## config.mk

```make
export PLATFORM = asap7
export DESIGN_NAME = sid_wr_arb
export DESIGN_NICKNAME = d
export VERILOG_FILES = /design/src/rtl/sid_wr_arb.sv
export SDC_FILE = /design/constraint.sdc
export NUM_CORES = 1
export LEC_CHECK = 0
export BUFFER_PORTS_ARGS = -buffer_cell BUFx2_ASAP7_75t_R
export CAP_MARGIN = 30
export CORE_ASPECT_RATIO = 1.75
export CORE_MARGIN = 1
export CORE_UTILIZATION = 55
export CORNER = BC
export DETAILED_ROUTE_END_ITERATION = 6
export PLACE_DENSITY = 0.78
export SYNTH_ARGS = -nofsm -noshare
export SYNTH_HDL_FRONTEND = slang
export SYNTH_SLANG_ARGS = --single-unit
```

## constraint.sdc

```tcl
# times in ps, capacitances in fF
create_clock -name clk -period 280 [get_ports clk]
set_input_delay 84 -clock clk [delete_from_list [all_inputs] [get_ports clk]]
set_output_delay 84 -clock clk [all_outputs]
set_load 0.5 [all_outputs]
```

## src/rtl/sid_wr_arb.sv

```systemverilog
// sid_wr_arb
// Merges SID register writes from the host bus and from an auxiliary configuration
// master onto the single sid_control write port.
// - Host writes land in a one-deep pending register. A newer host write replaces it.
// - Aux writes are queued in a FIFO.
// - A grant is issued only when the voice pipeline is in the safe slot (voice_cycle == SLOT).
// - Bus writes win by default. After STARVE_MAX back-to-back bus wins while aux is waiting,
//   aux is forced through once.
//
// Ports
//   clk, res                      clock, synchronous active-low reset
//   voice_cycle                   voice pipeline cycle; grants only when == SLOT
//   bus_we/bus_sid/addr/data      host write, one-clk strobe
//   aux_valid/aux_ready           aux handshake; transfer on valid & ready
//   aux_sid/addr/data             aux write payload
//   wr_en/wr_sid/addr/data        registered write port to sid_control
//   level                         FIFO occupancy 0..DEPTH
//   bus_ovf                       registered pulse: pending host write was overwritten
module sid_wr_arb #(
    parameter int DEPTH      = 8,
    parameter int SLOT       = 0,
    parameter int STARVE_MAX = 4
) (
    input  logic                       clk,
    input  logic                       res,
    input  logic [3:0]                 voice_cycle,
    input  logic                       bus_we,
    input  logic                       bus_sid,
    input  logic [4:0]                 bus_addr,
    input  logic [7:0]                 bus_data,
    input  logic                       aux_valid,
    output logic                       aux_ready,
    input  logic                       aux_sid,
    input  logic [4:0]                 aux_addr,
    input  logic [7:0]                 aux_data,
    output logic                       wr_en,
    output logic                       wr_sid,
    output logic [4:0]                 wr_addr,
    output logic [7:0]                 wr_data,
    output logic [$clog2(DEPTH+1)-1:0] level,
    output logic                       bus_ovf
);

    localparam int PTR_W = $clog2(DEPTH);
    localparam int LVL_W = $clog2(DEPTH + 1);
    localparam int ST_W  = $clog2(STARVE_MAX + 1);

    localparam logic [3:0]       SLOT_CYC   = 4'(SLOT);
    localparam logic [LVL_W-1:0] FULL_LVL   = LVL_W'(DEPTH);
    localparam logic [ST_W-1:0]  STARVE_LIM = ST_W'(STARVE_MAX);

    // Entry layout: {sid, addr[4:0], data[7:0]}
    logic [13:0]      fifo_mem [DEPTH];
    logic [PTR_W-1:0] wr_ptr;
    logic [PTR_W-1:0] rd_ptr;
    logic [LVL_W-1:0] lvl_q;
    logic             rdy_q;
    logic [ST_W-1:0]  starve_q;
    logic [ST_W-1:0]  starve_nxt;

    logic             pend_vld_p0;
    logic [13:0]      pend_ent_p0;

    logic             slot_hit;
    logic             fifo_ne;
    logic             fifo_full;
    logic             push;
    logic             pop;
    logic             gnt_bus;
    logic             gnt_aux;
    logic [13:0]      gnt_ent;

    // rdy_q holds aux_ready low through reset and for the cycle in which res is released.
    assign fifo_full = (lvl_q == FULL_LVL);
    assign aux_ready = rdy_q & ~fifo_full;
    assign level     = lvl_q;

    always_comb begin
        slot_hit   = (voice_cycle == SLOT_CYC);
        fifo_ne    = (lvl_q != '0);
        gnt_bus    = 1'b0;
        gnt_aux    = 1'b0;
        starve_nxt = starve_q;
        if (slot_hit) begin
            if (pend_vld_p0 && fifo_ne) begin
                if (starve_q < STARVE_LIM) begin
                    gnt_bus    = 1'b1;
                    starve_nxt = starve_q + 1'b1;
                end else begin
                    gnt_aux    = 1'b1;
                    starve_nxt = '0;
                end
            end else if (pend_vld_p0) begin
                gnt_bus = 1'b1;
            end else if (fifo_ne) begin
                gnt_aux    = 1'b1;
                starve_nxt = '0;
            end
        end
        // No aux demand means nothing is being starved.
        if (!fifo_ne) begin
            starve_nxt = '0;
        end
        push    = aux_valid & aux_ready;
        pop     = gnt_aux;
        gnt_ent = gnt_bus ? pend_ent_p0 : fifo_mem[rd_ptr];
    end

    // ---- p0: capture (pending register, FIFO) ----
    always_ff @(posedge clk) begin
        if (bus_we) begin
            pend_ent_p0 <= {bus_sid, bus_addr, bus_data};
        end
        if (push) begin
            fifo_mem[wr_ptr] <= {aux_sid, aux_addr, aux_data};
        end
    end

    always_ff @(posedge clk) begin
        if (!res) begin
            rdy_q       <= 1'b0;
            pend_vld_p0 <= 1'b0;
            wr_ptr      <= '0;
            rd_ptr      <= '0;
            lvl_q       <= '0;
            starve_q    <= '0;
            bus_ovf     <= 1'b0;
        end else begin
            rdy_q <= 1'b1;
            if (bus_we) begin
                pend_vld_p0 <= 1'b1;
            end else if (gnt_bus) begin
                pend_vld_p0 <= 1'b0;
            end
            // A grant in this cycle consumes the old entry, so the new one is not a loss.
            bus_ovf <= bus_we & pend_vld_p0 & ~gnt_bus;
            if (push) begin
                wr_ptr <= wr_ptr + 1'b1;
            end
            if (pop) begin
                rd_ptr <= rd_ptr + 1'b1;
            end
            lvl_q    <= lvl_q + LVL_W'(push) - LVL_W'(pop);
            starve_q <= starve_nxt;
        end
    end

    // ---- p1: registered write port ----
    always_ff @(posedge clk) begin
        if (!res) begin
            wr_en   <= 1'b0;
            wr_sid  <= 1'b0;
            wr_addr <= '0;
            wr_data <= '0;
        end else begin
            wr_en <= gnt_bus | gnt_aux;
            if (gnt_bus | gnt_aux) begin
                wr_sid  <= gnt_ent[13];
                wr_addr <= gnt_ent[12:8];
                wr_data <= gnt_ent[7:0];
            end
        end
    end

endmodule

```

==> impl_metrics.json, run 1 <==
{
  "status": "finished, final reports clean",
  "netlist.top_cell.by_area": "DFFHQNx1_ASAP7_75t_R",
  "reg2regPathDepth": 8,
  "yosysWarnings": 1,
  "insertion_delay_ps": 64,
  "layout.cells.most_common_list": "DFFHQNx1_ASAP7_75t_R, INVx1_ASAP7_75t_R, AO21x1_ASAP7_75t_R",
  "die_w_um": 12.8,
  "setup.reg_to_reg.worst_slack_ps": 50,
  "final.setup_skew_ps": 4.51,
  "ys_seq_elements": 160,
  "groute.usage.overall_pct": 10.4,
  "period_share_pct": 90.2,
  "crit_start": "level[2]",
  "floorplan.initialDensity_pct": 56.1,
  "setup_violations": 0,
  "share_clk_of_total_power_pct": 37.5,
  "tritoncts_num_sinks": 160,
  "synth_ff_type": "DFFHQNx1_ASAP7_75t_R",
  "reg2reg_to": "level[2]",
  "critical_path.endpoint": "aux_ready",
  "core_um2": 201,
  "routed.top_layer": "M5",
  "design_area_um2": 122,
  "first_iter_violations": 216,
  "antenna_violating_nets_left": 0,
  "cts.path.max_buffers": 2,
  "area_delta_synth_final_pct": 7.97,
  "setup_repair_after_global_routing_missed_its_margin": "false",
  "critPathKind": "reg -> out",
  "ctsResizeCount": 0,
  "power.density_cell_area_nw_per_um2": 18500,
  "cts_hold_buffers": 0,
  "worst_ep_arrival_time_ps": 168,
  "htreeDepth": 4,
  "final-max-slew-violation-count": 0,
  "cts_bufs_inserted": 17,
  "synth_largest_type_area_fraction_pct": 41.3,
  "placement.io_buffers": 56,
  "tritoncts": "done",
  "cell_internal_pwr_w": 0.00169,
  "post-cts-setup-buffer-count": 0,
  "setup.worst_path.end_class": "primary output",
  "hold_viol_final": 0,
  "hold-worst-slack_ps": 31.7,
  "worst_slack_ps": 27.5,
  "routabilityCongestion": 0.562,
  "pwr-share-seq_pct": 46.6,
  "floorplan.rows": 69,
  "max_slew.worst_pin.slew_ps": 252,
  "maximum_fanout_along_the_worst_path": 5,
  "period_minus_slack_ps": 252,
  "detailroute.wirelength.m4_um": 182,
  "power.switching_fraction_pct": 25.1,
  "crit_path_start_kind": "flop",
  "drt_drc_violations_left": 0,
  "path_clk_slew_ps": 14,
  "fmax_mhz": 3960,
  "synth_net_count": 936,
  "cell_types_with_the_largest_area_share_after_synthesis": "DFFHQNx1_ASAP7_75t_R, AO21x1_ASAP7_75t_R, AND4x1_ASAP7_75t_R",
  "post_drt_via_cell_ratio": 7.36,
  "die_height_um": 21.0,
  "area_post_placement_um2": 116,
  "share_of_total_power_in_combinational_logic_pct": 15.8,
  "wire_per_inst_um": 2.15,
  "routed_wirelength_um": 2290,
  "root_buffer_cell": "BUFx4_ASAP7_75t_R",
  "syn_area_per_cell_um2": 0.126,
  "worstReg2RegStart": "level[0]",
  "finish.net_count": 950,
  "firstDrtPassIters": 4,
  "m2_length_um": 829,
  "synth_cell_type_count": 36,
  "synth-async-reset-ratio_pct": 0,
  "mostFrequentLayoutCell": "DFFHQNx1_ASAP7_75t_R",
  "vias": 7833,
  "grt_remaining_overflow": 0,
  "switching_power_w": 0.000567,
  "first_pass_grt_wire_length_um": 3580,
  "place_worst_setup_slack_ps": 8.11,
  "number_of_global_route_vias_before_repair": 7142,
  "worst_ep_required_time_ps": 196,
  "place_hpwl_um": 1560,
  "cellLeakagePower_nw": 78.9,
  "floorplan.die_area_um2": 269,
  "synthesis.area_um2": 113,
  "m3_length_um": 1220,
  "share_of_final_layout_standard_cells_stronger_than_drive_strength_1_pct": 32.5,
  "worst_ir_drop_vdd_mv": 10.5,
  "grt_start_max_net_pins": 116,
  "insertedDiodeCount": 0,
  "maxCapViolations": 0,
  "cells_after_synth": 899,
  "synth-seq-area-share_pct": 41.3,
  "worst_slew_margin_rel_pct": 21.2,
  "num_io_pins": 57,
  "hp-class": "in -> reg"
}
-- through the flow --
step	setup TNS (ps)	std cells	utilization, %	total power, W
2_1_floorplan	-3.00	899	-	0.00139
3_3_place_gp	0	1032	57.8	0.00143
3_5_place_dp	0	1032	57.8	0.00144
4_1_cts	0	1064	60.6	0.00226
5_1_grt	0	1064	60.6	0.00231
6_report	0	1064	60.6	0.00226
-- final cells by class --
class                   count  area [µm²]
clock inverters            10       0.831
clock buffers              22        4.71
well taps                 138        4.02
multi-input cells         518        53.5
inverters                 143        6.27
fillers                  1060        79.3
repair buffers             73        5.86
flip-flops and latches    160        46.7
-- critical path: stages, from the launching register on --
cell and delay [ps]:
DFFHQNx1_ASAP7_75t_R 49, AND3x4_ASAP7_75t_R 32, AOI21x1_ASAP7_75t_R 9, BUFx2_ASAP7_75t_R 15
-- per-layer routing --
| layer | vias to the layer above | GRT usage [%] |
|---|---|---|
| M3 | 427 | 22.9 |
| M7 | - | 0 |
| M2 | 4206 | 22.1 |
| M1 | 3147 | - |
| M6 | 0 | 0 |
| M5 | 0 | 2.87 |
| M4 | 53 | 2.23 |
-- power groups by stage --
stage	registers (W)	logic [W]	clock network, W
3_5_place_dp	0.00108	0.000355	0
5_1_grt	0.00106	0.000373	0.000876
3_3_place_gp	0.00108	0.000353	0
4_1_cts	0.00105	0.000357	0.000852
2_1_floorplan	0.00107	0.000314	0
6_report	0.00105	0.000358	0.000849
-- flip-flops by register name, indices dropped and copies added, names as in the netlist, named ones only --
name,count
level,4
starve_q,3
pend_vld_p0,1
pend_ent_p0,14
wr_en,1
wr_sid,1
bus_ovf,1
wr_ptr,3
fifo_mem,112
rdy_q,1
wr_data,8
rd_ptr,3
wr_addr,5
-- how the worst min path moves through the flow --
stage / start / end / slack, ps / depth (start not counted)
2_1_floorplan: starve_q[1] / starve_q[1] / 44 / 2
3_3_place_gp: starve_q[1] / starve_q[1] / 45 / 2
3_5_place_dp: fifo_mem[0][0] / fifo_mem[0][0] / 45 / 2
4_1_cts: bus_sid / pend_ent_p0[13] / 31 / 2
5_1_grt: bus_sid / pend_ent_p0[13] / 30 / 2
6_report: bus_sid / pend_ent_p0[13] / 32 / 2
-- cells in the mapped netlist (3+ instances only) --
| cell type | number |
|---|---|
| AND3x2_ASAP7_75t_R | 3 |
| OAI22x1_ASAP7_75t_R | 13 |
| XNOR2x2_ASAP7_75t_R | 4 |
| BUFx3_ASAP7_75t_R | 15 |
| NOR2x1_ASAP7_75t_R | 18 |
| OR2x2_ASAP7_75t_R | 4 |
| AND3x1_ASAP7_75t_R | 5 |
| BUFx2_ASAP7_75t_R | 54 |
| AO21x2_ASAP7_75t_R | 30 |
| OR3x1_ASAP7_75t_R | 17 |
| BUFx6f_ASAP7_75t_R | 7 |
| AND4x1_ASAP7_75t_R | 61 |
| NAND2x1_ASAP7_75t_R | 5 |
| OA21x2_ASAP7_75t_R | 59 |
| AND2x2_ASAP7_75t_R | 70 |
| DFFHQNx1_ASAP7_75t_R | 160 |
| AO221x1_ASAP7_75t_R | 28 |
| AO21x1_ASAP7_75t_R | 102 |
| OAI21x1_ASAP7_75t_R | 7 |
| INVx1_ASAP7_75t_R | 142 |
| AOI211x1_ASAP7_75t_R | 3 |
| OR3x2_ASAP7_75t_R | 3 |
| OA22x2_ASAP7_75t_R | 13 |
| OR4x1_ASAP7_75t_R | 60 |
-- kinds of logic (layout without fill, tap and decap cells) --
logic type,count (synthesis),after routing,share of synthesized area (%)
AO/OA/AOI/OAI,263,263,25.3
AND/OR/NAND/NOR,250,250,21.3
adder cells (fa/ha/maj),1,1,0.181
XOR/XNOR,4,4,0.568
flip-flops,160,160,41.3
buffers and inverters,221,248,11.3
Power figures use the tool's default switching activity.
==> run 2: changes to the inputs <==
Settings changed: CORE_ASPECT_RATIO 1.75 to unset, CORE_MARGIN 1 to 2.5.
==> impl_metrics.json, run 2 (synthesized netlist as in run 1, its figures left out) <==
{
  "worst_ir_drop_vdd_mv": 7.18,
  "routabilityCongestion": 0.548,
  "reg.largest.list": "fifo_mem: 112 flops, pend_ent_p0: 14 flops, wr_data: 8 flops",
  "cp_cell_sequence": "AND3x4 -> AOI21x1 -> BUFx2",
  "tritoncts_num_sinks": 160,
  "routed.top_layer": "M5",
  "period_minus_slack_ps": 252,
  "setup_violations": 0,
  "fmax_mhz": 3970,
  "hold-worst-slack_ps": 34.3,
  "critPathKind": "reg -> out",
  "die_w_um": 19.3,
  "critical_path.endpoint": "aux_ready",
  "worstReg2RegStart": "level[2]",
  "area_delta_synth_final_pct": 7.27,
  "vias": 7874,
  "num_io_pins": 57,
  "die_height_um": 19.3,
  "m2_length_um": 949,
  "largest_reg_flops": 112,
  "post-cts-setup-buffer-count": 0,
  "cp_slowest_cell": "DFFHQNx1_ASAP7_75t_R",
  "tritoncts": "done",
  "reg2reg_to": "fifo_mem[0][6]",
  "groute.usage.overall_pct": 7.59,
  "max_slew.worst_pin.slew_ps": 146,
  "final.setup_skew_ps": 4.27,
  "reg2regPathDepth": 5,
  "drt_drc_violations_left": 0,
  "period_share_pct": 89.9,
  "status": "finished, final reports clean",
  "post-place-cells": 998,
  "root_buffer_cell": "BUFx4_ASAP7_75t_R",
  "maxCapViolations": 0,
  "ctsResizeCount": 0,
  "path_clk_slew_ps": 13,
  "insertion_delay_ps": 63,
  "placement.io_buffers": 56,
  "post_drt_via_cell_ratio": 7.64,
  "worst_ep_arrival_time_ps": 168,
  "power.density_cell_area_nw_per_um2": 18900,
  "insertedDiodeCount": 0,
  "crit_start": "level[2]",
  "mostFrequentLayoutCell": "DFFHQNx1_ASAP7_75t_R",
  "htreeDepth": 4,
  "top_register": "fifo_mem",
  "hold_viol_final": 0,
  "share_of_final_layout_standard_cells_stronger_than_drive_strength_1_pct": 32.5,
  "setup.reg_to_reg.worst_slack_ps": 45,
  "cts_hold_buffers": 0,
  "setup.worst_path.end_class": "primary output",
  "floorplan.initialDensity_pct": 56.4,
  "first_iter_violations": 223,
  "setup_repair_after_global_routing_missed_its_margin": "false",
  "floorplan.rows": 52,
  "first_pass_grt_wire_length_um": 3640,
  "m3_length_um": 1080,
  "cellLeakagePower_nw": 79.2,
  "cts.path.max_buffers": 2,
  "hp-class": "in -> reg",
  "firstDrtPassIters": 4,
  "maximum_fanout_along_the_worst_path": 5,
  "wire_per_inst_um": 2.33,
  "worst_ep_required_time_ps": 196,
  "detailroute.wirelength.m4_um": 309,
  "cpPeakStageDelay_ps": 49,
  "cts_bufs_inserted": 17,
  "post_layout_nonfiller_instances": 1030,
  "layout.cells.most_common_list": "DFFHQNx1_ASAP7_75t_R, INVx1_ASAP7_75t_R, AO21x1_ASAP7_75t_R",
  "grt_start_max_net_pins": 116,
  "routed_wirelength_um": 2400,
  "crit_path_start_kind": "flop",
  "floorplan.die_area_um2": 373,
  "core_um2": 200,
  "number_of_global_route_vias_before_repair": 6893,
  "finish.net_count": 950,
  "grt_remaining_overflow": 0,
  "end_of_flow_core_utilization_pct": 60.5,
  "final-max-slew-violation-count": 0,
  "antenna_violating_nets_left": 0,
  "worst_slew_margin_rel_pct": 54.5,
  "place_hpwl_um": 1570
}
==> run 2: changes by cell type in the layout (fill, tap and decap cells not counted), sizes merged <==
cell / before / now
INV: 153 / 148
BUF: 95 / 100
==> run 2: worst min path at each step <==
stage                              start         endpoint  slack, ps  cells after the start
final                        bus_data[7]   pend_ent_p0[7]         34                      2
after global routing         bus_addr[2]  pend_ent_p0[10]         31                      2
after CTS                    bus_addr[2]  pend_ent_p0[10]         33                      2
after detailed placement  fifo_mem[0][7]   fifo_mem[0][7]         45                      2
after global placement       starve_q[1]      starve_q[1]         45                      2
after floorplan              starve_q[1]      starve_q[1]         44                      2
==> run 2: final cells by class <==
class | count | area (µm²)
multi-input combinational | 518 | 53.5
fill | 1047 | 79.1
timing repair buffer | 73 | 5.86
inverter | 143 | 6.27
clock buffer | 27 | 5.35
tap | 104 | 3.03
sequential | 160 | 46.7
clock inverter | 5 | 0.394
==> run 2: report_power, final <==
part | internal [W] | total (W) | switching, W
clock | 0.000539 | 0.000875 | 0.000336
sequential | 0.00100 | 0.00105 | 0.0000495
combinational | 0.000196 | 0.000358 | 0.000162
==> run 2: routing by layer <==
metal  GRT usage [%]  vias to the layer above
M1                 -                     3147
M2              18.5                     4185
M3              13.8                      499
M4              2.69                       43
M5              2.12                        0
M6                 0                        0
M7                 0                        -
==> run 2: critical path, delay by kind of cell (launching register included) <==
kind | cells | cell delay (ps)
AOI/OAI and AO/OA | 1 | 9
and+or+nand+nor | 1 | 32
buffers and inverters | 1 | 15
DFF | 1 | 49
==> run 2: metrics by stage <==
| step | total power [W] | cell area, µm² | setup WS (ps) | TNS, ps |
|---|---|---|---|---|
| after global placement | 0.00143 | 115 | 8.73 | 0 |
| after CTS | 0.00229 | 121 | 26.5 | 0 |
| final | 0.00229 | 121 | 28.3 | 0 |
| after detailed placement | 0.00144 | 115 | 7.22 | 0 |
| after global routing | 0.00233 | 121 | 21.3 | 0 |
| after floorplan | 0.00139 | 113 | -3.00 | -3.00 |
